$ cat config.mk
export PLATFORM = asap7
export DESIGN_NAME = jk_bank_arbiter
export DESIGN_NICKNAME = d
export VERILOG_FILES = /design/src/rtl/jk_arb_pkg.sv /design/src/rtl/jk_bank_arbiter_rr_pick.sv /design/src/rtl/jk_bank_arbiter.sv
export SDC_FILE = /design/constraint.sdc
export NUM_CORES = 1
export LEC_CHECK = 0
export ABC_AREA = 1
export BUFFER_PORTS_ARGS = -buffer_cell BUFx2_ASAP7_75t_R
export CORE_MARGIN = 1
export CORE_UTILIZATION = 35
export CORNER = WC
export DETAILED_ROUTE_END_ITERATION = 8
export RECOVER_POWER = 100
export SYNTH_ARGS = -nofsm -noshare
export SYNTH_HDL_FRONTEND = slang
export SYNTH_HIERARCHICAL = 1
export SYNTH_MINIMUM_KEEP_SIZE = 0
export SYNTH_SLANG_ARGS = --single-unit
$ cat constraint.sdc
# times in ps, capacitances in fF
create_clock -name clk -period 750 [get_ports clk]
set_input_delay 150 -clock clk [delete_from_list [all_inputs] [get_ports clk]]
set_output_delay 150 -clock clk [all_outputs]
set_load 2 [all_outputs]
$ cat src/rtl/jk_arb_pkg.sv
// Shared encodings for the JK bank arbiter: {j,k} op codes and arbiter FSM states.
package jk_arb_pkg;

    localparam logic [1:0] JK_HOLD = 2'b00;
    localparam logic [1:0] JK_CLR  = 2'b01;
    localparam logic [1:0] JK_SET  = 2'b10;
    localparam logic [1:0] JK_TGL  = 2'b11;

    typedef enum logic {
        ST_IDLE,
        ST_LOCKED
    } arb_state_t;

endpackage

$ cat src/rtl/jk_bank_arbiter_rr_pick.sv
// Combinational round-robin picker: one-hot grant for the first valid bit at or after ptr.
module rr_pick #(
    parameter int unsigned NREQ = 4,
    parameter int unsigned PW   = (NREQ > 1) ? $clog2(NREQ) : 1
) (
    input  logic [NREQ-1:0] valid,
    input  logic [PW-1:0]   ptr,
    output logic [NREQ-1:0] grant
);

    logic found;

    always_comb begin
        grant = '0;
        found = 1'b0;
        for (int unsigned k = 0; k < NREQ; k++) begin
            if (!found && valid[(32'(ptr) + k) % NREQ]) begin
                grant[(32'(ptr) + k) % NREQ] = 1'b1;
                found = 1'b1;
            end
        end
    end

endmodule

$ cat src/rtl/jk_bank_arbiter.sv
// Round-robin arbiter/sequencer that is the sole writer of a shared JK bit bank.
// Optional JK_ARB_TOGGLE_CNT_EN adds a saturating count of applied in-range toggles.
module jk_bank_arbiter
    import jk_arb_pkg::*;
#(
    parameter int unsigned NREQ  = 4,
    parameter int unsigned NBITS = 8,
    parameter int unsigned IDXW  = (NBITS > 1) ? $clog2(NBITS) : 1
) (
    input  logic                                  clk,
    input  logic                                  reset,
    input  logic [NREQ-1:0]                       req_valid,
    output logic [NREQ-1:0]                       req_ready,
    input  logic [NREQ*IDXW-1:0]                  req_idx,
    input  logic [NREQ*2-1:0]                     req_op,
    input  logic [NREQ-1:0]                       req_lock,
    output logic [NBITS-1:0]                      q,
    output logic                                  done,
    output logic [((NREQ > 1) ? $clog2(NREQ) : 1)-1:0] done_id,
`ifdef JK_ARB_TOGGLE_CNT_EN
    output logic [15:0]                           toggle_cnt,
`endif
    output logic                                  err
);

    localparam int unsigned IDW = (NREQ > 1) ? $clog2(NREQ) : 1;

    arb_state_t      state, state_nx;
    logic [IDW-1:0]  rr_ptr, owner, win, ptr_nx;
    logic [IDW-1:0]  win_inc, owner_inc;
    logic [NREQ-1:0] pick, ready;
    logic            hs, wlock, inrange, ptr_ld, owner_ld;
    logic [IDXW-1:0] widx;
    logic [1:0]      wop;

    rr_pick #(.NREQ(NREQ), .PW(IDW)) u_pick (
        .valid (req_valid),
        .ptr   (rr_ptr),
        .grant (pick)
    );

    // Ready depends only on valid/state/pointer/owner, never on the command payload.
    always_comb begin
        ready = '0;
        if (state == ST_IDLE) begin
            ready = pick;
        end else begin
            ready[owner] = req_valid[owner];
        end
    end

    assign req_ready = ready;

    always_comb begin
        win = '0;
        for (int unsigned r = 0; r < NREQ; r++) begin
            if (ready[r]) win = IDW'(r);
        end
    end

    assign hs        = |(ready & req_valid);
    assign widx      = req_idx[win*IDXW +: IDXW];
    assign wop       = req_op[win*2 +: 2];
    assign wlock     = req_lock[win];
    assign inrange   = (32'(widx) < NBITS);
    assign win_inc   = (32'(win) == NREQ - 1) ? '0 : win + 1'b1;
    assign owner_inc = (32'(owner) == NREQ - 1) ? '0 : owner + 1'b1;

    always_comb begin
        state_nx = state;
        ptr_ld   = 1'b0;
        ptr_nx   = rr_ptr;
        owner_ld = 1'b0;
        case (state)
            ST_IDLE: begin
                if (hs) begin
                    ptr_ld = 1'b1;
                    ptr_nx = win_inc;
                    if (wlock) begin
                        state_nx = ST_LOCKED;
                        owner_ld = 1'b1;
                    end
                end
            end
            ST_LOCKED: begin
                // Owner dropping valid spends this cycle grant-free and releases the lock.
                if (!req_valid[owner] || !wlock) begin
                    state_nx = ST_IDLE;
                    ptr_ld   = 1'b1;
                    ptr_nx   = owner_inc;
                end
            end
            default: state_nx = ST_IDLE;
        endcase
    end

    always_ff @(posedge clk) begin
        if (reset) begin
            state   <= ST_IDLE;
            rr_ptr  <= '0;
            owner   <= '0;
            q       <= '0;
            done    <= 1'b0;
            done_id <= '0;
            err     <= 1'b0;
        end else begin
            state <= state_nx;
            if (ptr_ld)   rr_ptr <= ptr_nx;
            if (owner_ld) owner  <= win;
            done <= hs;
            err  <= hs && !inrange;
            if (hs) done_id <= win;
            if (hs && inrange) begin
                case (wop)
                    JK_CLR:  q[widx] <= 1'b0;
                    JK_SET:  q[widx] <= 1'b1;
                    JK_TGL:  q[widx] <= ~q[widx];
                    default: q[widx] <= q[widx];
                endcase
            end
        end
    end

`ifdef JK_ARB_TOGGLE_CNT_EN
    always_ff @(posedge clk) begin
        if (reset) begin
            toggle_cnt <= '0;
        end else if (hs && inrange && wop == JK_TGL && toggle_cnt != '1) begin
            toggle_cnt <= toggle_cnt + 16'd1;
        end
    end
`endif

endmodule
$ cat asap7_excerpts/config.mk
# Excerpt of asap7/config.mk
# A value set with ?= is a default, which the design's own settings replace.
export DONT_USE_CELLS          = *x1p*_ASAP7* *xp*_ASAP7*
export DONT_USE_CELLS          += SDF* ICG*
export IO_PLACER_H             ?= M4
export IO_PLACER_V             ?= M5
export MIN_ROUTING_LAYER       ?= M2
export MIN_CLK_ROUTING_LAYER   ?= M4
export MAX_ROUTING_LAYER       ?= M7
$ cat asap7_excerpts/tech.lef
# Excerpt of asap7/lef/asap7_tech_1x_201209.lef
LAYER M2
  TYPE ROUTING ;
  DIRECTION HORIZONTAL ;
  WIDTH 0.018 ;
  PITCH 0.045 0.036 ;
END M2
LAYER M3
  TYPE ROUTING ;
  DIRECTION VERTICAL ;
  PITCH 0.036 ;
  WIDTH 0.018 ;
END M3
LAYER M4
  TYPE ROUTING ;
  DIRECTION HORIZONTAL ;
  PITCH 0.048 ;
  WIDTH 0.024 ;
END M4
LAYER M5
  TYPE ROUTING ;
  DIRECTION VERTICAL ;
  PITCH 0.048 ;
  WIDTH 0.024 ;
END M5
LAYER M6
  TYPE ROUTING ;
  DIRECTION HORIZONTAL ;
  PITCH 0.064 ;
  WIDTH 0.032 ;
END M6
LAYER M7
  TYPE ROUTING ;
  DIRECTION VERTICAL ;
  PITCH 0.064 ;
  WIDTH 0.032 ;
  TYPE ROUTING ;
  DIRECTION VERTICAL ;
END M7
# Excerpt of asap7/lef/asap7sc7p5t_28_R_1x_220121a.lef
SITE asap7sc7p5t
  CLASS CORE ;
  SIZE 0.054 BY 0.270 ;
END asap7sc7p5t
$ cat asap7_excerpts/setRC.tcl
# Excerpt of asap7/setRC.tcl
# kohm/um and fF/um, for estimates until the routed wires are extracted.
set_layer_rc -layer M2 -resistance 4.62311E-02 -capacitance 1.84542E-01
set_layer_rc -layer M3 -resistance 3.63251E-02 -capacitance 1.53955E-01
set_layer_rc -layer M4 -resistance 2.03083E-02 -capacitance 1.89434E-01
set_layer_rc -layer M5 -resistance 1.93005E-02 -capacitance 1.71593E-01
set_layer_rc -layer M6 -resistance 1.18619E-02 -capacitance 1.76146E-01
set_layer_rc -layer M7 -resistance 1.25311E-02 -capacitance 1.47030E-01
set_wire_rc -signal -resistance 3.23151E-02 -capacitance 1.73323E-01
set_wire_rc -clock -resistance 5.13971E-02 -capacitance 1.44549E-01
$ cat asap7_excerpts/cells.lib
/* An excerpt, not the whole library; the values are those that the flow read. Cells: for some kinds
   of gate, the type with the most total area after synthesis of run 1. It also covers part of the
   worst setup path after layout of run 1. Delay tables are given for some arcs of that path. Units
   and nominal conditions, the same in each file, are given once. Other cells, attributes and tables
   are omitted. */
/* asap7/lib/NLDM/asap7sc7p5t_AO_RVT_SS_nldm_211120.lib.gz */
library (asap7sc7p5t_AO_RVT_SS_nldm_211120) {
  delay_model : table_lookup;
  capacitive_load_unit (1,ff);
  leakage_power_unit : "1pW";
  time_unit : "1ps";
  voltage_unit : "1V";
  input_threshold_pct_fall : 50;
  input_threshold_pct_rise : 50;
  nom_temperature : 100;
  nom_voltage : 0.63;
  output_threshold_pct_fall : 50;
  output_threshold_pct_rise : 50;
  slew_lower_threshold_pct_fall : 10;
  slew_lower_threshold_pct_rise : 10;
  slew_upper_threshold_pct_fall : 90;
  slew_upper_threshold_pct_rise : 90;
  operating_conditions (PVT_0P63V_100C) {
    process : 1;
    temperature : 100;
    voltage : 0.63;
  }
  lu_table_template (delay_template_7x7_x1) {
    variable_1 : input_net_transition;
    variable_2 : total_output_net_capacitance;
  }
  cell (AOI21x1_ASAP7_75t_R) {
    area : 0.11664;
    leakage_power () {
      value : 1808.77;
    }
    pin (Y) {
      direction : output;
      function : "(!A1 * !B) + (!A2 * !B)";
      timing () {
        related_pin : "A1";
        timing_sense : negative_unate;
        timing_type : combinational;
        cell_rise (delay_template_7x7_x1) {
          index_1 ("5, 10, 20, 40, 80, 160, 320");
          index_2 ("0.36, 0.72, 1.44, 2.88, 5.76, 11.52, 23.04");
          values ( \
            "12.0445, 14.5027, 19.2358, 28.4941, 46.7844, 83.2488, 156.093", \
            "13.2334, 15.7095, 20.5111, 29.8034, 48.1686, 84.6802, 157.545", \
            "15.4834, 18.0804, 22.9073, 32.2839, 50.7573, 87.3244, 160.186", \
            "18.338, 21.5428, 27.2015, 37.0366, 55.6323, 92.2663, 165.26", \
            "22.2582, 26.2221, 33.3225, 45.2268, 65.6688, 102.351, 175.213", \
            "27.0795, 32.3916, 41.392, 56.5063, 81.243, 122.279, 195.439", \
            "33.5849, 40.2557, 51.9397, 71.538, 102.862, 152.812, 235.795" \
          );
        }
      }
    }
    pin (A1) {
      direction : input;
      capacitance : 1.02945;
    }
    pin (A2) {
      direction : input;
      capacitance : 0.885352;
    }
    pin (B) {
      direction : input;
      capacitance : 1.06635;
    }
  }
}
/* asap7/lib/NLDM/asap7sc7p5t_INVBUF_RVT_SS_nldm_220122.lib.gz */
library (asap7sc7p5t_INVBUF_RVT_SS_nldm_211120) {
  lu_table_template (delay_template_7x7_x1) {
    variable_1 : input_net_transition;
    variable_2 : total_output_net_capacitance;
  }
  cell (BUFx2_ASAP7_75t_R) {
    area : 0.0729;
    pin (Y) {
      direction : output;
      function : "A";
      timing () {
        related_pin : "A";
        timing_sense : positive_unate;
        timing_type : combinational;
        cell_fall (delay_template_7x7_x1) {
          index_1 ("5, 10, 20, 40, 80, 160, 320");
          index_2 ("1.44, 2.88, 5.76, 11.52, 23.04, 46.08, 92.16");
          values ( \
            "27.6902, 32.3373, 40.2369, 54.6986, 82.7959, 138.678, 250.223", \
            "29.3422, 33.9744, 41.8852, 56.3616, 84.4575, 140.361, 251.908", \
            "32.9584, 37.607, 45.5072, 60.0092, 88.1342, 144.035, 255.588", \
            "39.9892, 44.6455, 52.5143, 66.8659, 94.9252, 150.788, 262.339", \
            "51.0861, 56.051, 64.2226, 78.8034, 106.827, 162.144, 273.686", \
            "65.5947, 71.0918, 79.6918, 94.6481, 122.853, 178.479, 288.892", \
            "84.2326, 90.3932, 99.7744, 115.247, 143.56, 199.475, 310.949" \
          );
        }
      }
    }
    pin (A) {
      direction : input;
      capacitance : 0.5065;
    }
  }
}
/* asap7/lib/NLDM/asap7sc7p5t_OA_RVT_SS_nldm_211120.lib.gz */
library (asap7sc7p5t_OA_RVT_SS_nldm_211120) {
  cell (OAI21x1_ASAP7_75t_R) {
    area : 0.11664;
    leakage_power () {
      value : 1909.21;
    }
    pin (Y) {
      direction : output;
      function : "(!A1 * !A2) + (!B)";
    }
    pin (A1) {
      direction : input;
      capacitance : 1.02824;
    }
    pin (A2) {
      direction : input;
      capacitance : 0.874367;
    }
    pin (B) {
      direction : input;
      capacitance : 1.16756;
    }
  }
}
/* asap7/lib/NLDM/asap7sc7p5t_SEQ_RVT_SS_nldm_220123.lib */
library (asap7sc7p5t_SEQ_RVT_SS_nldm_220123) {
  cell (DFFHQNx1_ASAP7_75t_R) {
    area : 0.2916;
    leakage_power () {
      value : 3148.24;
    }
    pin (QN) {
      direction : output;
      function : "IQN";
    }
    pin (CLK) {
      direction : input;
      capacitance : 0.446638;
    }
    pin (D) {
      direction : input;
      capacitance : 0.524726;
    }
    ff (IQN,IQNN) {
      clocked_on : "CLK";
      next_state : "!D";
    }
  }
}
/* asap7/lib/NLDM/asap7sc7p5t_SIMPLE_RVT_SS_nldm_211120.lib.gz */
library (asap7sc7p5t_SIMPLE_RVT_SS_nldm_211120) {
  lu_table_template (delay_template_7x7_x1) {
    variable_1 : input_net_transition;
    variable_2 : total_output_net_capacitance;
  }
  cell (NOR2x1_ASAP7_75t_R) {
    area : 0.08748;
    leakage_power () {
      value : 1352.53;
    }
    pin (Y) {
      direction : output;
      function : "(!A * !B)";
    }
    pin (A) {
      direction : input;
      capacitance : 0.940205;
    }
    pin (B) {
      direction : input;
      capacitance : 0.955654;
    }
  }
  cell (NOR2x2_ASAP7_75t_R) {
    area : 0.1458;
    pin (Y) {
      direction : output;
      function : "(!A * !B)";
      timing () {
        related_pin : "A";
        timing_sense : negative_unate;
        timing_type : combinational;
        cell_rise (delay_template_7x7_x1) {
          index_1 ("5, 10, 20, 40, 80, 160, 320");
          index_2 ("1.44, 2.88, 5.76, 11.52, 23.04, 46.08, 92.16");
          values ( \
            "13.8125, 18.4854, 27.7118, 46.0652, 82.7223, 156.005, 302.514", \
            "15.4182, 20.1236, 29.3845, 47.7705, 84.4454, 157.737, 304.25", \
            "18.1916, 22.9273, 32.2233, 50.6176, 87.362, 160.612, 307.13", \
            "21.93, 27.5243, 37.4009, 55.7783, 92.4394, 165.945, 312.416", \
            "26.4577, 33.5723, 45.5612, 66.0357, 102.86, 176.222, 322.419", \
            "30.943, 40.4362, 55.9576, 81.1861, 122.579, 196.079, 342.571", \
            "34.2007, 47.1207, 68.312, 101.041, 152.147, 235.836, 381.872" \
          );
        }
      }
    }
    pin (A) {
      direction : input;
      capacitance : 1.81013;
    }
    pin (B) {
      direction : input;
      capacitance : 1.92722;
    }
  }
}
# Yosys cells after proc, flatten, opt, wreduce, memory -nomap -nowiden
# Index checks and enable logic that the tools add are counted.
# op_classes
order_cmp,13
mux,53
reduce_logical,17
addsub,5
shift,2
n_eq_ne,7
mul,1
bitwise,10
# ops
operator,count
8-bit case mux with 3 select lines,1
1-bit 2-to-1 mux,23
4-bit 2-to-1 mux,5
2-bit by 3-bit less-than comparator with 1-bit output (second input constant),6
8-bit bitwise mux,2
1-bit binary-select mux with 2-bit select,6
2-bit 2-to-1 mux,6
4-bit bitwise OR,3
12-bit by 5-bit variable part select with 3-bit output,1
1-bit demux with 2-bit select,5
2-bit by 1-bit greater-or-equal comparator with 1-bit output (second input constant),5
1-bit logical AND,9
4-bit AND,2
8-bit AND,1
2-bit == test (second input constant),4
8-bit inverter,1
8-bit bitwise OR,1
8-bit by 4-bit variable part select with 2-bit output,1
2-bit by 1-bit adder with 2-bit output (second input constant),3
1-bit zero test,5
2-bit adder (second input constant),2
3-bit by 4-bit less-than comparator with 1-bit output (second input constant),1
2-bit by 2-bit multiplier with 4-bit output (second input constant),1
1-bit case mux with 2 select lines,2
other kinds (11),12
# totals
ff_bits,16

# Longest topological paths before layout
# Gate-level depths: netlist of run 1.
# logic_depth
ltp_word,25
mapped_depth,24
depth_no_buf,23

# Hierarchy
# Netlist of run 1, hierarchy kept.
# by_module_without_submodules
module,cells_per_inst,n_inst,area_each_um2,seq_area_each_um2
jk_bank_arbiter,221,1,24.582,4.666
rr_pick,69,1,7.757,0.000

# Worst setup path before layout of run 1
# Ideal clock, no wire load.
# synth_path
path_kind,register -> register
startpoint,register rr_ptr[0]
endpoint,register q[1]
required_ps,721.6
synth_period_minus_slack_ps,817.8
path_slack_ps,-67.8
n_path_buf,0
stages_incl_launch_ff,21
arrival_time_ps,789.4
setup_time_ps,28.4
path_cell_list,DFFHQNx1 -> INVx1 -> INVx1 -> AND2x2 -> OAI21x1 -> NAND2x2 -> NOR2x2 -> NAND3x1 -> NAND3x1 -> NOR2x1 -> AOI21x1 -> NOR2x2 -> NOR2x1 -> OAI21x1 -> NAND2x1 -> NOR2x1 -> OAI21x1 -> AND2x2 -> AOI21x1 -> NOR2x2 -> OA21x2
# synth_lines
item,line_no,text
start: declaration,jk_bank_arbiter.sv:29,"logic [IDW-1:0] rr_ptr, owner, win, ptr_nx;"
start signal: assignment,jk_bank_arbiter.sv:108,if (ptr_ld) rr_ptr <= ptr_nx;
"parallel branches: the longest is 11 deep, another holds 2-bit by 3-bit less-than comparator with 1-bit output",--,
4-bit 2-to-1 mux *,jk_bank_arbiter_rr_pick.sv:17,if (!found && valid[(32'(ptr) + k) % NREQ]) begin
via pick[3],jk_bank_arbiter.sv:31,"logic [NREQ-1:0] pick, ready;"
4-bit 2-to-1 mux *,jk_bank_arbiter.sv:45,if (state == ST_IDLE) begin
via req_ready[3],jk_bank_arbiter.sv:13,"output logic [NREQ-1:0] req_ready,"
2-bit 2-to-1 mux,jk_bank_arbiter.sv:57,if (ready[r]) win = IDW'(r);
2-bit by 2-bit multiplier with 4-bit output,jk_bank_arbiter.sv:62,assign widx = req_idx[win*IDXW +: IDXW];
12-bit by 5-bit variable part select with 3-bit output,jk_bank_arbiter.sv:62,
3-bit by 4-bit less-than comparator with 1-bit output (implied by the code) / 3-bit by 1-bit greater-or-equal comparator with 1-bit output (equally long branches),--,
1-bit logical AND (implied by the code),--,
1-bit 2-to-1 mux (implied by the code),--,
1-bit demux with 3-bit select,--,
8-bit inverter (no line),--,
8-bit AND (no line),--,
8-bit case mux with 3 select lines,jk_bank_arbiter.sv:114,case (wop)
end signal: indexed assignment,jk_bank_arbiter.sv:117,JK_TGL: q[widx] <= ~q[widx];
end signal: indexed assignment,jk_bank_arbiter.sv:118,default: q[widx] <= q[widx];
end: declaration,jk_bank_arbiter.sv:17,"output logic [NBITS-1:0] q,"
# Mark *: on every way through the listed nets, which the timed path passes. The select of a mux whose other input is x is not followed.
# A chain may end at the register's enable or synchronous reset.

# Final worst setup path of run 1
# layout_path
startpoint,register rr_ptr[0]
endpoint,register q[5]
# layout_lines
item,line_no
"parallel branches: the longest is 11 deep, another holds 2-bit by 3-bit less-than comparator with 1-bit output",--
4-bit 2-to-1 mux *,jk_bank_arbiter_rr_pick.sv:17
via pick[3],jk_bank_arbiter.sv:31
4-bit 2-to-1 mux *,jk_bank_arbiter.sv:45
2-bit 2-to-1 mux,jk_bank_arbiter.sv:57
2-bit by 2-bit multiplier with 4-bit output,jk_bank_arbiter.sv:62
12-bit by 5-bit variable part select with 3-bit output,jk_bank_arbiter.sv:62
3-bit by 4-bit less-than comparator with 1-bit output (implied by the code) / 3-bit by 1-bit greater-or-equal comparator with 1-bit output (equally long branches),--
1-bit logical AND (implied by the code),--
1-bit 2-to-1 mux (implied by the code),--
1-bit demux with 3-bit select,--
8-bit inverter (no line),--
8-bit AND (no line),--
8-bit case mux with 3 select lines,jk_bank_arbiter.sv:114
# Marks and branches as above.

# Use of the excerpt's cells after synthesis of run 1
# synth_cells_by_type
lib_cell,count,total_area_um2
DFFHQNx1,16,4.666
AOI21x1,30,3.499
OAI21x1,27,3.149
NOR2x1,35,3.062
NOR2x2,7,1.021
BUFx2,5,0.364
other types (25),170,16.577
all cells,290,32.338

# Worst setup path after layout of run 1, arc by arc
# With extracted wires. A load is pins plus wire; the timer also models wire resistance, so a delay can differ from the table's value at that load.
# layout_launch
path_kind,register -> register
launch_clock_arrival_ps,65.5
# layout_arcs
lib_cell,arc,edge_in_out,input_wire_delay_ps,input_slew_ps,load_cap_fF,cell_delay_ps
DFFHQNx1,CLK -> QN,rise -> fall,0.0,45.0,2.01,95.9
INVx2,A -> Y,fall -> rise,0.2,47.0,2.36,24.8
BUFx6f,A -> Y,rise -> rise,0.2,29.5,7.07,34.2
XNOR2x2,B -> Y,rise -> fall,1.0,23.9,3.07,63.1
OAI21x1,B -> Y,fall -> rise,0.2,27.3,1.87,19.6
NAND2x2,A -> Y,rise -> fall,0.2,39.3,2.07,19.7
NOR2x2,A -> Y,fall -> rise,0.3,22.4,5.91,33.0
NAND3x1,A -> Y,rise -> fall,0.6,52.8,1.27,23.3
NAND3x1,B -> Y,fall -> rise,0.1,28.0,1.64,31.9
NOR2x1,B -> Y,rise -> fall,0.2,43.0,2.31,31.5
INVx2,A -> Y,fall -> rise,0.1,40.6,1.91,21.4
OAI21x1,B -> Y,rise -> fall,0.2,25.2,2.93,28.0
BUFx2,A -> Y,fall -> fall,0.1,41.8,0.98,39.0
NOR2x1,B -> Y,fall -> rise,0.0,13.1,1.84,21.7
NOR2x2,A -> Y,rise -> fall,0.1,33.5,2.37,24.3
OAI21x1,B -> Y,fall -> rise,0.2,31.0,3.49,26.7
BUFx6f,A -> Y,rise -> rise,0.3,68.4,3.60,40.2
AOI21x1,A1 -> Y,rise -> fall,0.1,16.9,0.95,16.0
OAI21x1,A2 -> Y,fall -> rise,0.1,26.3,1.58,25.9
AND2x2,B -> Y,rise -> rise,0.0,37.4,1.14,37.1
AOI21x1,A1 -> Y,rise -> fall,0.1,16.6,2.92,24.5
NOR2x2,A -> Y,fall -> rise,0.2,35.6,6.65,38.8
INVx3,A -> Y,rise -> fall,1.0,58.9,3.28,23.6
AOI21x1,A1 -> Y,fall -> rise,0.5,25.7,0.71,19.0
# layout_path_end
arrival_time_ps,834.9
required_ps,795.5
path_slack_ps,-39.3

==> run metrics, run 1 <==
outcome finished, violations left; failing checks setup timing; post-DP HPWL 612.7 µm; die width 11.61 µm; Clock transition at path regs 45 ps; first-pass GRT wire length 1214 µm; async set or reset register ratio after synthesis 0%; DIE AREA 134.8 µm²; Critical Path End q[5]; top_reg_cell synth DFFHQNx1; internal reg-to-reg setup slack -39 ps; max-cap viol count 0; drt pass-1 iters 2; leading area contributor after synthesis DFFHQNx1; CP Max Fanout 6; Clock Path Buffers 2; pin count of the biggest net entering global routing 13; WP data arrival 835 ps; HP Class reg -> reg; GP Congestion 0.5457; drt first-iter violations 38; placed inst area 41.33 µm²; #FFs+latches synth 16; final instance area 43.39 µm²; most frequent cells after synthesis INVx1, NOR2x1, AOI21x1; RSZ-0062 raised after global routing true; Nets 430; Via Count 2693; post-route ant nets 0; die height 11.61 µm; worst path required time 796 ps; final worst setup slack -39.32 ps; Setup crit start kind register; CP startpoint rr_ptr[0]; Setup CP Type reg -> reg; drt total wl 705 µm; Mean Syn Cell Area 0.1115 µm²; CTS tree done; Fmax 1267 MHz; vias in the first global route 2729; post-synth top area share 14.43%; GR Util All Layers 6.746%; Least-Margin Pin Slew 133.2 ps; Tmin final 789.3 ps; most numerous cell in the Yosys netlist INVx1; clk sinks 16; Syn Nets 320; post-synthesis cell count 290; Core Rows 35; reg2reg start rr_ptr[0]; I/O Buffers 44; top cells by area, synth DFFHQNx1, AOI21x1, OAI21x1; final number of max-transition violations 0; htree depth 1; Tcrit/Tclk final 105.2%; Fin. Hold Viols 0; Core Area 90.32 µm²; CTS Buf Count 3; CTS root buffer BUFx2; DRC violations left 0; WL/cell 1.503 µm; Initial Utilization 35.80%; Warnings, synthesis 33; Rel. slew slack 58.37%; clock skew 5.954 ps; register area share after synthesis 14.43%; # setup viols final 11; area growth from synthesis to layout 34.18%; share of cells above drive strength 1 48.87%; worst r2r dst q[5]; CP Capture Type register; worst skew pair latency 66 ps; global route overflow 0; vias per cell 5.742; worst r2r path cells 23; cts hold-fix bufs 0; Antenna diodes 0; Mapped Area 32.34 µm²; Synth cell types 31; total I/O pin count 46
[placed cells by master, fill, tap and decap left out, types with 15 or more instances in the layout]
cell type and instances:
BUFx2 97, AOI21x1 30, NAND3x1 15, NOR2x2 18
OAI21x1 27, DFFHQNx1 16, NAND2x1 18, AND2x2 17
INVx1 38, NOR2x1 24
[state kept, by name, indices dropped and copies added, names as in the netlist]
signal / cells
owner: 2
rr_ptr: 2
done_id: 2
state: 1
q: 8
done: 1
[critical path: stages (launching register included)]
cell,delay (ps)
DFFHQNx1,96
INVx2,25
BUFx6f,34
XNOR2x2,63
OAI21x1,20
NAND2x2,20
NOR2x2,33
NAND3x1,23
NAND3x1,32
NOR2x1,31
INVx2,21
OAI21x1,28
BUFx2,39
NOR2x1,22
NOR2x2,24
OAI21x1,27
BUFx6f,40
AOI21x1,16
OAI21x1,26
AND2x2,37
AOI21x1,25
NOR2x2,39
INVx3,24
AOI21x1,19
[worst min path at each step]
stage / startpoint / end / slack, ps / cells after the start
2_1_floorplan: rr_ptr[1] / rr_ptr[1] / 83 / 1
3_3_place_gp: done_id[1] / done_id[1] / 101 / 2
3_5_place_dp: done_id[1] / done_id[1] / 101 / 2
4_1_cts: done_id[1] / done_id[1] / 101 / 2
5_1_grt: done_id[0] / done_id[0] / 106 / 2
6_report: done_id[0] / done_id[0] / 101 / 2
[per-stage QoR]
| step | util [%] | setup WS, ps | TNS [ps] | hold WS [ps] | instances |
|---|---|---|---|---|---|
| 6_report | 48.04 | -39.32 | -327.2 | 100.7 | 469 |
| 3_3_place_gp | 45.76 | -81.59 | -894.4 | 100.6 | 451 |
| 4_1_cts | 47.73 | -38.62 | -373.0 | 101.1 | 467 |
| 2_1_floorplan | - | -57.81 | -451.6 | 82.62 | 290 |
| 5_1_grt | 48.04 | -76.70 | -764.3 | 105.9 | 469 |
| 3_5_place_dp | 45.76 | -86.35 | -943.5 | 101.5 | 451 |
[per-layer routing]
metal  track usage (%)  routed length [µm]
M3               13.68                 345
M6                   0                   0
M4               1.242                  30
M7                   0                   0
M5               1.806                  29
M2               15.89                 299
[final cells by class]
type,count,area (µm²)
Inverter,53,2.610
Tie cell,1,0.04374
Fill cell,471,46.93
Tap cell,70,2.041
Timing Repair Buffer,117,9.390
Clock buffer,4,0.3353
Multi-Input combinational cell,208,24.30
Sequential cell,16,4.666
[kinds of logic (layout without fill, tap and decap cells)]
logic type	count (synthesis)	in the layout	share of synthesized area [%]
AND/OR/NAND/NOR	120	120	40.62
AO/OA/AOI/OAI	86	86	30.97
buffers and inverters	65	174	12.80
flip-flops	16	16	14.43
other	1	1	0.1353
XOR/XNOR	2	2	1.037
[repair_timing]
| action | in CTS | in global routing |
|---|---|---|
| pin swaps | 36 | 5 |
| setup buffers | 12 | 2 |
| endpoints found under the setup margin | 13 | 14 |
| resized for setup | 12 | 6 |
Power of run 1 is not shown: default switching activity piles up to over one toggle a cycle in this logic, so the estimate is an artifact.
==> inputs of run 2 (changes only) <==
--- a/config.mk
+++ b/config.mk
@@ -12,6 +12,7 @@
 export CORNER = WC
 export DETAILED_ROUTE_END_ITERATION = 8
 export RECOVER_POWER = 100
+export SKIP_CTS_REPAIR_TIMING = 1
 export SYNTH_ARGS = -nofsm -noshare
 export SYNTH_HDL_FRONTEND = slang
 export SYNTH_HIERARCHICAL = 1
==> run metrics, run 2 (synthesis gave the netlist of run 1 again) <==
DIE AREA 134.8 µm² (unchanged); worst r2r path cells 21 (was 23); htree depth 1 (unchanged); M3 wire len 343 µm (was 345 µm); post-route ant nets 0 (unchanged); Setup CP Type reg -> reg (unchanged); max reg flops 8 (unchanged); slowest CP cell DFFHQNx1 (unchanged); GP Congestion 0.5457 (unchanged); die height 11.61 µm (unchanged); # setup viols final 11 (unchanged); worst skew pair latency 66 ps (about the same); WL/cell 1.500 µm (was 1.503 µm); Rel. slew slack 58.39% (was 58.37%); vias per cell 5.726 (was 5.742); Antenna diodes 0 (unchanged); Via Count 2714 (was 2693); register with the most flip-flops q (unchanged); CP Capture Type register (unchanged); worst path required time 817 ps (was 796 ps); M2 Wirelength 301 µm (was 299 µm); Least-Margin Pin Slew 133.1 ps (was 133.2 ps); Clock Path Buffers 2 (unchanged); worst-path cell chain INVx2 -> BUFx6f -> XNOR2x2 -> OAI21x1 -> NAND2x2 -> NOR2x2 -> NAND3x1 -> NAND3x1 -> NOR2x1 -> AOI21x1 -> OAI21x1 -> BUFx3 -> OAI21x1 -> NAND2x2 -> NOR2x1 -> OAI21x1 -> AND2x2 -> AOI21x1 -> NOR2x2 -> NAND3x1 -> AOI21x1 (was INVx2 -> BUFx6f -> XNOR2x2 -> OAI21x1 -> NAND2x2 -> NOR2x2 -> NAND3x1 -> NAND3x1 -> NOR2x1 -> INVx2 -> OAI21x1 -> BUFx2 -> NOR2x1 -> NOR2x2 -> OAI21x1 -> BUFx6f -> AOI21x1 -> OAI21x1 -> AND2x2 -> AOI21x1 -> NOR2x2 -> INVx3 -> AOI21x1); share of cells above drive strength 1 49.01% (was 48.87%); most frequent cells in the layout BUFx2, INVx1, AOI21x1 (unchanged); Clock transition at path regs 45 ps (about the same); GR Util All Layers 6.570% (was 6.746%); Fmax 1259 MHz (was 1267 MHz); clock skew 5.691 ps (was 5.954 ps); Hold Startpoint done_id[0] (unchanged); die width 11.61 µm (unchanged); Min-Delay Path Depth 2 (unchanged); delay of the slowest critical-path stage 96 ps (about the same); pin count of the biggest net entering global routing 13 (unchanged); first-pass GRT wire length 1178 µm (was 1214 µm); delay-heaviest family, CP simple AND/OR/NAND/NOR gates (unchanged); CTS tree done (unchanged); I/O Buffers 44 (unchanged); clk sinks 16 (unchanged); Buf/Inv on CP 3 (was 6); total I/O pin count 46 (unchanged); post-DP HPWL 612.7 µm (unchanged); Worst Hold Path EP done_id[0] (unchanged); reg2reg start rr_ptr[0] (unchanged); CP Max Fanout 7 (was 6); global route overflow 0 (unchanged); Initial Utilization 35.80% (unchanged); drt first-iter violations 27 (was 38); failing checks setup timing (unchanged); Fin. Hold Viols 0 (unchanged); area growth from synthesis to layout 35.21% (was 34.18%); internal reg-to-reg setup slack -44 ps (was -39 ps); RSZ-0062 raised after global routing true (unchanged); placed inst area 41.33 µm² (unchanged); drt pass-1 iters 2 (unchanged); pre-CTS setup slack -86.35 ps (unchanged); CTS root buffer BUFx2 (unchanged); WP data arrival 862 ps (was 835 ps); final number of max-transition violations 0 (unchanged); max-cap viol count 0 (unchanged); Nets 435 (was 430); DRC violations left 0 (unchanged); Tmin final 794.3 ps (was 789.3 ps); most common cell after layout, fill and taps aside BUFx2 (unchanged); HP Class reg -> reg (unchanged); Tcrit/Tclk final 105.9% (was 105.2%); final worst setup slack -44.27 ps (was -39.32 ps); final instance area 43.73 µm² (was 43.39 µm²); outcome finished, violations left (unchanged); CP dominant cell by count OAI21x1 (unchanged); Core Rows 35 (unchanged); worst r2r dst q[4] (was q[5]); Setup crit start kind register (unchanged); routed length on M4 36 µm (was 30 µm); CP startpoint rr_ptr[0] (unchanged); Core Area 90.32 µm² (unchanged); vias in the first global route 2666 (was 2729); setup TNS -384.6 ps (was -327.2 ps); CTS Buf Count 3 (unchanged); drt total wl 711 µm (was 705 µm)
==> run 2: cell count changes in the layout (fill, tap and decap cells not counted) <==
cell,change
NOR2x1,+1
INVx1,+1
BUFx2,+2
NOR2x2,-1
INVx2,-1
BUFx3,+3
==> run 2: cell type report <==
cell class / count / area [µm²]
fillers: 465 / 46.60
multi-input cells: 208 / 24.25
repair buffers: 122 / 9.798
flip-flops and latches: 16 / 4.666
inverters: 53 / 2.595
well taps: 70 / 2.041
clock buffers: 4 / 0.3353
tie cells: 1 / 0.04374
==> run 2: through the flow <==
stage,hold slack (ps),util (%),cells
final,100.7,48.41,474
after global routing,105.9,48.41,474
after CTS,101.1,46.13,455
after detailed placement,101.5,45.76,451
after global placement,100.6,45.76,451
after floorplan,82.62,-,290
==> run 2: per-layer routing <==
metal	vias to the layer above	global-route usage (%)	share of wire, %
M1	1166	-	-
M2	1410	15.54	42
M7	-	0	0
M6	0	0	0
M5	0	1.806	4.1
M4	34	1.242	5.1
M3	104	13.21	48
==> run 2: worst reg2reg max path: cells and delay by family (launching register included) <==
family	cells	stage delay, ps
buf+inv	3	103
compound gates	7	219
xor+xnor	1	64
flops	1	96
simple gates	10	314
==> run 2: how the worst max path moves through the flow <==
| stage | depth (start not counted) | to | slack (ps) |
|---|---|---|---|
| 2_1_floorplan | 21 | q[0] | -58 |
| 3_3_place_gp | 22 | q[7] | -82 |
| 3_5_place_dp | 23 | q[5] | -86 |
| 4_1_cts | 24 | q[5] | -62 |
| 5_1_grt | 22 | q[0] | -79 |
| 6_report | 21 | q[4] | -44 |
Power of run 2 is left out for the same reason.
==> inputs of run 3 (changes only) <==
==> constraint.sdc (replaced) <==
# times in ps, capacitances in fF
create_clock -name clk -period 750 [get_ports clk]
set_input_delay 150 -clock clk [delete_from_list [all_inputs] [get_ports clk]]
set_output_delay 150 -clock clk [all_outputs]
set_load 1 [all_outputs]
==> run metrics, run 3 (synthesis gave the netlist of run 1 again) <==
Clock transition at path regs 42 ps (was 45 ps); most frequent cells in the layout BUFx2, INVx1, AOI21x1 (unchanged); vias in the first global route 2705 (was 2666); I/O Buffers 44 (unchanged); clk sinks 16 (unchanged); CTS tree done (unchanged); Nets 433 (was 435); pin count of the biggest net entering global routing 13 (unchanged); CP startpoint rr_ptr[0] (unchanged); CTS Buf Count 3 (unchanged); final number of max-transition violations 0 (unchanged); routed length on M4 50 µm (was 36 µm); first-pass GRT wire length 1186 µm (was 1178 µm); die width 11.61 µm (unchanged); M3 wire len 377 µm (was 343 µm); WL/cell 1.575 µm (was 1.500 µm); max reg flops 8 (unchanged); share of cells above drive strength 1 48.88% (was 49.01%); Core Rows 35 (unchanged); Setup CP Type reg -> reg (unchanged); Fin. Hold Viols 0 (unchanged); DIE AREA 134.8 µm² (unchanged); Hold Startpoint done_id[0] (unchanged); GP Congestion 0.5394 (was 0.5457); final worst setup slack -53.40 ps (was -44.27 ps); total I/O pin count 46 (unchanged); worst path required time 793 ps (was 817 ps); max-cap viol count 0 (unchanged); drt pass-1 iters 3 (was 2); Least-Margin Pin Slew 143.6 ps (was 133.1 ps); RSZ-0062 raised after global routing true (unchanged); drt total wl 742 µm (was 711 µm); CP Capture Type register (unchanged); Antenna diodes 0 (unchanged); post-route ant nets 0 (unchanged); global route overflow 0 (unchanged); Tcrit/Tclk final 107.1% (was 105.9%); worst skew pair latency 64 ps (was 66 ps); Fillers 486 (was 465); Core Area 90.32 µm² (unchanged); vias per cell 5.779 (was 5.726); post-DP HPWL 617.8 µm (was 612.7 µm); Tmin final 803.4 ps (was 794.3 ps); Rel. slew slack 55.14% (was 58.39%); outcome finished, violations left (unchanged); Final Core Density 48.30% (was 48.41%); CTS root buffer BUFx2 (unchanged); Clock Path Buffers 2 (unchanged); htree depth 1 (unchanged); HP Class reg -> reg (unchanged); most common cell after layout, fill and taps aside BUFx2 (unchanged); CP Max Fanout 6 (was 7); die height 11.61 µm (unchanged); drt first-iter violations 26 (was 27); reg2reg start rr_ptr[0] (unchanged); WP data arrival 847 ps (was 862 ps); register with the most flip-flops q (unchanged); DRC violations left 0 (unchanged); area growth from synthesis to layout 34.90% (was 35.21%); Initial Utilization 35.80% (unchanged); GR Util All Layers 6.598% (was 6.570%); failing checks setup timing (unchanged); # setup viols final 9 (was 11); Via Count 2722 (was 2714); Fmax 1245 MHz (was 1259 MHz); clock skew 4.013 ps (was 5.691 ps); Setup crit start kind register (unchanged); M2 Wirelength 282 µm (was 301 µm)
[run 3: routing by layer]
metal / GRT usage (%) / share of wire [%]
M7: 0 / 0
M6: 0 / 0
M5: 1.928 / 4.3
M4: 1.301 / 6.7
M3: 13.64 / 51
M2: 15.03 / 38
[run 3: critical path, cell delays in order (launching register included)]
cell	delay [ps]
DFFHQNx1	109
INVx3	41
BUFx6f	34
NOR2x2	16
OAI21x1	26
NAND2x2	30
BUFx6f	34
NOR2x2	19
AOI21x1	23
NAND3x1	29
NOR2x1	33
INVx2	22
OAI21x1	29
NAND2x1	41
NOR2x1	37
BUFx3	36
AOI22x1	33
NOR2x2	25
OAI21x1	19
AND2x2	38
AOI21x1	23
NOR2x2	38
NAND3x1	24
AOI21x1	19
[run 3: final cells by class]
class	count	area, µm²	area share [%]
multi-input cells	208	24.19	55.45
repair buffers	119	9.798	22.46
tie cells	1	0.04374	0.1003
repair inverters	1	0.05832	0.1337
well taps	70	2.041	4.679
inverters	53	2.610	5.983
flip-flops and latches	16	4.666	10.70
clock buffers	3	0.2187	0.5013
[run 3: final timing paths]
path                 to  slack (ps)  cells past startpoint
max                q[4]         -53                     23
min          done_id[0]         101                      2
min reg2reg  done_id[0]         101                      2
max reg2reg        q[4]         -53                     23
[run 3: metrics by stage]
stage	instances	hold slack (ps)	area, µm²	TNS [ps]	setup WS, ps
floorplan	290	82.62	32.86	-362.6	-46.68
global placement	445	101.8	40.63	-820.2	-85.14
detailed placement	445	103.2	40.63	-835.3	-87.57
CTS	448	102.3	40.85	-645.2	-73.27
global route	471	105.6	43.62	-822.7	-87.27
finish	471	101.2	43.62	-425.4	-53.40
Power of run 3 is left out for the same reason.
